$ cat config.mk
export PLATFORM = asap7
export DESIGN_NAME = uart_tx_fifo
export DESIGN_NICKNAME = d
export VERILOG_FILES = /design/src/rtl/uart_pkg.sv /design/src/rtl/uart_fifo_ram.sv /design/src/rtl/uart_tx_fifo.sv
export SDC_FILE = /design/constraint.sdc
export NUM_CORES = 1
export LEC_CHECK = 0
export BUFFER_PORTS_ARGS = -buffer_cell BUFx2_ASAP7_75t_R
export CORE_AREA = 1 1 15.9 17.6
export CORNER = TC
export CTS_CLUSTER_DIAMETER = 25
export DETAILED_ROUTE_END_ITERATION = 10
export DIE_AREA = 0 0 16.9 18.6
export HOLD_SLACK_MARGIN = 8.0
export REMOVE_ABC_BUFFERS = 1
export SYNTH_ARGS = -nofsm -noshare
export SYNTH_HDL_FRONTEND = slang
export SYNTH_SLANG_ARGS = --single-unit
export TNS_END_PERCENT = 5
$ cat constraint.sdc
# times in ps, capacitances in fF
create_clock -name clk -period 434 [get_ports clk]
set_clock_uncertainty 5 [all_clocks]
set_input_delay 108.5 -clock clk [delete_from_list [all_inputs] [get_ports clk]]
set_output_delay 108.5 -clock clk [all_outputs]
set_load 3 [all_outputs]
$ cat src/rtl/uart_pkg.sv
// uart_pkg: shared UART constants: default byte width, drain FSM encoding, overflow counter width.
package uart_pkg;
   localparam int DATA_WIDTH_DEF = 8;
   localparam int OVF_W = 8;
   localparam logic [1:0] ST_IDLE   = 2'd0;
   localparam logic [1:0] ST_LAUNCH = 2'd1;
   localparam logic [1:0] ST_WAIT   = 2'd2;
endpackage

$ cat src/rtl/uart_fifo_ram.sv
// uart_fifo_ram: DEPTH x DATA_WIDTH storage, synchronous write, asynchronous read.
module uart_fifo_ram #(
   parameter int DATA_WIDTH = 8,
   parameter int DEPTH = 16
)(
   input  logic                     clk,
   input  logic                     we,
   input  logic [$clog2(DEPTH)-1:0] waddr,
   input  logic [DATA_WIDTH-1:0]    wdata,
   input  logic [$clog2(DEPTH)-1:0] raddr,
   output logic [DATA_WIDTH-1:0]    rdata
);
   logic [DATA_WIDTH-1:0] mem [DEPTH];
   always_ff @(posedge clk)
      if (we) mem[waddr] <= wdata;
   assign rdata = mem[raddr];
endmodule

$ cat src/rtl/uart_tx_fifo.sv
// uart_tx_fifo: byte FIFO feeding the UART transmitter through a tx_start/tx_busy handshake.
// Define UART_TX_FIFO_OVF_EN to add the saturating ovf_count of dropped writes.
module uart_tx_fifo import uart_pkg::*; #(
   parameter int DATA_WIDTH = DATA_WIDTH_DEF,
   parameter int DEPTH = 16
)(
   input  logic                   clk,
   input  logic                   rst,
   input  logic                   wr_en,
   input  logic [DATA_WIDTH-1:0]  wr_data,
   output logic                   full,
   output logic                   empty,
   output logic [$clog2(DEPTH):0] level,
   output logic                   tx_start,
   output logic [DATA_WIDTH-1:0]  tx_data,
   input  logic                   tx_busy
`ifdef UART_TX_FIFO_OVF_EN
   ,output logic [OVF_W-1:0]      ovf_count
`endif
);
   localparam int AW = $clog2(DEPTH);
   localparam int LW = AW + 1;
   logic [AW-1:0] wr_ptr, rd_ptr;
   logic [1:0] state;
   logic push, pop;
   logic [LW-1:0] level_nxt;
   logic [DATA_WIDTH-1:0] rd_data;
   always_comb begin
      push = wr_en && !full;
      pop = state == ST_LAUNCH && tx_busy;
      level_nxt = level + LW'(push) - LW'(pop);
   end
   uart_fifo_ram #(.DATA_WIDTH(DATA_WIDTH), .DEPTH(DEPTH)) u_ram (
      .clk(clk), .we(push), .waddr(wr_ptr), .wdata(wr_data), .raddr(rd_ptr), .rdata(rd_data)
   );
   always_ff @(posedge clk) begin
      if (rst) begin
         wr_ptr <= '0;
         rd_ptr <= '0;
         level <= '0;
         full <= 1'b0;
         empty <= 1'b1;
      end else begin
         if (push) wr_ptr <= wr_ptr + 1'b1;
         if (pop) rd_ptr <= rd_ptr + 1'b1;
         level <= level_nxt;
         full <= level_nxt == LW'(DEPTH);
         empty <= level_nxt == '0;
      end
   end
   // The byte is only popped once the transmitter shows busy, so a late baud tick loses nothing.
   always_ff @(posedge clk) begin
      if (rst) begin
         state <= ST_IDLE;
         tx_start <= 1'b0;
         tx_data <= '0;
      end else if (state == ST_IDLE && !empty && !tx_busy) begin
         tx_data <= rd_data;
         tx_start <= 1'b1;
         state <= ST_LAUNCH;
      end else if (pop) begin
         tx_start <= 1'b0;
         state <= ST_WAIT;
      end else if (state == ST_WAIT && !tx_busy) begin
         state <= ST_IDLE;
      end
   end
`ifdef UART_TX_FIFO_OVF_EN
   always_ff @(posedge clk)
      if (rst) ovf_count <= '0;
      else if (wr_en && full && ovf_count != '1) ovf_count <= ovf_count + 1'b1;
`endif
endmodule

==> flow_summary.ini <==
[run_status]
outcome = completed

[clocking]
cts_max_path_buffers = 2
clkTransAtPathRegs_ps = 16
cts-hold-fix-buffers = 0
ctsRootBufferMaster = BUFx4
cts_max_level = 4
cts_tree = done
worstSkewPairLatency_ps = 84
clock_sinks = 154
cts_repair_resize_count = 0
cts_setup_buffers = 0
numCtsBuffers = 17

[detailed_routing]
num_vias = 6901
drt-total-wl_um = 2060
wl_m3_um = 1020
drc = 0
first_pass_iters = 3
dr.first_iter.drc_count = 147
viasPerCell = 7.12
routedWlPerCell_um = 2.13
wl_m4_um = 138
wl_m2_um = 869
final_antenna_net_count = 0

[power_and_ir_drop]
p_leak_nw = 109
p_total_w = 0.00132
peakVddDrop_uv = 3740
powerDensity_nw_per_um2 = 11500

[worst_hold_path]
holdCritPathClass = in2reg
min-delay-start = rst
whs_path_depth = 2

[yosys]
ys_ff_latch = 154
yosysMostFrequentCell = DFFHQNx1
netlist.area_leader.share_pct = 41.7
avgSynthCellArea_um2 = 0.127
yosys-top-cells-count = DFFHQNx1, NAND2x1, INVx1, NOR2x1, AO21x1
ys_async_sr_fraction_pct = 0
yosys-top-cells-area = DFFHQNx1, NAND2x1, OA211x2
syn-cell-area_um2 = 108
synthesis.instances = 848
yosysWarnings = 1
yosysUniqueCellTypes = 38
ys.flop_type = DFFHQNx1
seq_area_frac_synth_pct = 41.7
yosys.area.top_type = DFFHQNx1

[setup_path]
critPathLaunch = state[1]
cp_common_cell = AND3x1
path_max_fanout = 8
crit_slowest_cell = DFFHQNx1
crit_chain = NAND2x1, NOR2x1, AND2x2, OAI21x1, FAx1, INVx1, OR4x1, NAND3x1, AND3x1, AND3x1
arrival_ps = 435
reg2regPathDepth = 10
crit_type = reg2reg
cp.required_ps = 500
cpPeakStageDelay_ps = 81
worstSetupStartpointType = register
end_kind = register
reg2reg_from = state[1]

[sta]
fmax_ghz = 2.71
final.setup.tns_ps = 0
fin_crit_ps = 369
slew_violations = 0
period_share_pct = 85.1
tightest_slew_ps = 221
setup_viol = 0
relSlewSlack_pct = 31.1
finalHoldViolCount = 0
rsz0062_at_grt = no

[floorplan]
die_w_um = 16.9
top_level_ports = 28
die_y_um = 18.6
initial_core_util_pct = 44.0
std_cell_rows = 61
dieArea_um2 = 314
core_area_um2 = 245

[grt]
grt_first_pass_wirelength_um = 3200
overflow = 0
grt_pass1_vias = 6330
grt_max_degree = 65
track_usage_pct = 8.07

[cells_and_area]
areaGrowthSynthToFinish_pct = 6.28
stdcell_area_um2 = 114
nFillCells = 1237
fin_nets = 848
drive_gt1_share_pct = 27.5
post-route-util_pct = 46.7
diodes = 0
regArea_um2 = 44.9
multi_input_area_um2 = 51.6

[placed_design]
gp_congestion = 0.535
placed_area_um2 = 107
io_buffers = 27
hpwl_um = 1350

[job]
drv_cap = 0
-- cell usage in the layout, fill, tap and decap left out, drive strengths merged --
| cell | instances |
|---|---|
| AND2 | 12 |
| AND3 | 19 |
| AND4 | 12 |
| AND5 | 4 |
| AO21 | 84 |
| AO221 | 1 |
| AO31 | 1 |
| BUF | 65 |
| DFFHQN | 154 |
| FA | 1 |
| INV | 97 |
| MAJ | 1 |
| NAND2 | 119 |
| NAND3 | 1 |
| NOR2 | 82 |
| OA21 | 64 |
| OA211 | 66 |
| OAI21 | 4 |
| OR2 | 1 |
| OR3 | 48 |
| OR4 | 3 |
| OR5 | 1 |
| XNOR2 | 7 |
-- layout make-up --
cell class                      instances  share of cell area [%]
Clock inverter                          2                   0.153
Multi-Input combinational cell        531                    45.2
Timing Repair Buffer                   36                    2.51
Sequential cell                       154                    39.3
Inverter                               95                    3.67
Tap cell                              122                    3.11
Clock buffer                           29                    6.08
-- worst max-delay path, delay by kind of cell (launching register included) --
family	cells	cell delay [ps]
and+or+nand+nor	7	203
DFF	1	81
adders and majority gates	1	36
buffers and inverters	1	15
AOI/OAI and AO/OA	1	13
-- per-layer routing --
layer / share of wire (%) / global-route usage [%] / vias up
M7: 0 / 0 / -
M6: 0 / 0 / 0
M5: 1.5 / 1.76 / 0
M4: 6.7 / 2.22 / 30
M3: 50 / 16.3 / 264
M2: 42 / 19.0 / 3842
M1: - / - / 2765
-- where the power goes --
| part | internal, W | switching [W] |
|---|---|---|
| logic | 0.000131 | 0.000101 |
| clock network | 0.000344 | 0.000166 |
| registers | 0.000528 | 0.0000487 |
-- stage by stage --
stage,cells,hold WS [ps],setup WS (ps)
floorplan,780,58.4,-192
global placement,938,59.7,26.1
detailed placement,938,60.2,18.4
CTS,969,43.7,66.5
global route,969,41.0,52.5
finish,969,45.2,64.9
-- kinds of logic (layout without fill, tap and decap cells) --
| family | Yosys count | count (layout) | share of synthesized area [%] |
|---|---|---|---|
| AOI/OAI and AO/OA | 220 | 220 | 20.9 |
| DFF | 154 | 154 | 41.7 |
| and+or+nand+nor | 302 | 302 | 25.7 |
| xor gates and xnor gates | 7 | 7 | 1.06 |
| buffers and inverters | 163 | 162 | 10.3 |
| adders and majority gates | 2 | 2 | 0.312 |
-- registers in the layout, summed over array words and instances, names as in the netlist --
register,cells
tx_start,1
rd_ptr,4
u_ram.mem,128
wr_ptr,4
level,5
empty,1
full,1
tx_data,8
state,2
-- worst paths after layout --
check	endpoint	slack [ps]
worst max-delay path	full	65
worst min-delay path	level[2]	45
worst max register to register	full	65
worst min register to register	u_ram.mem[11][0]	60
(Power assumes the default switching activity.)
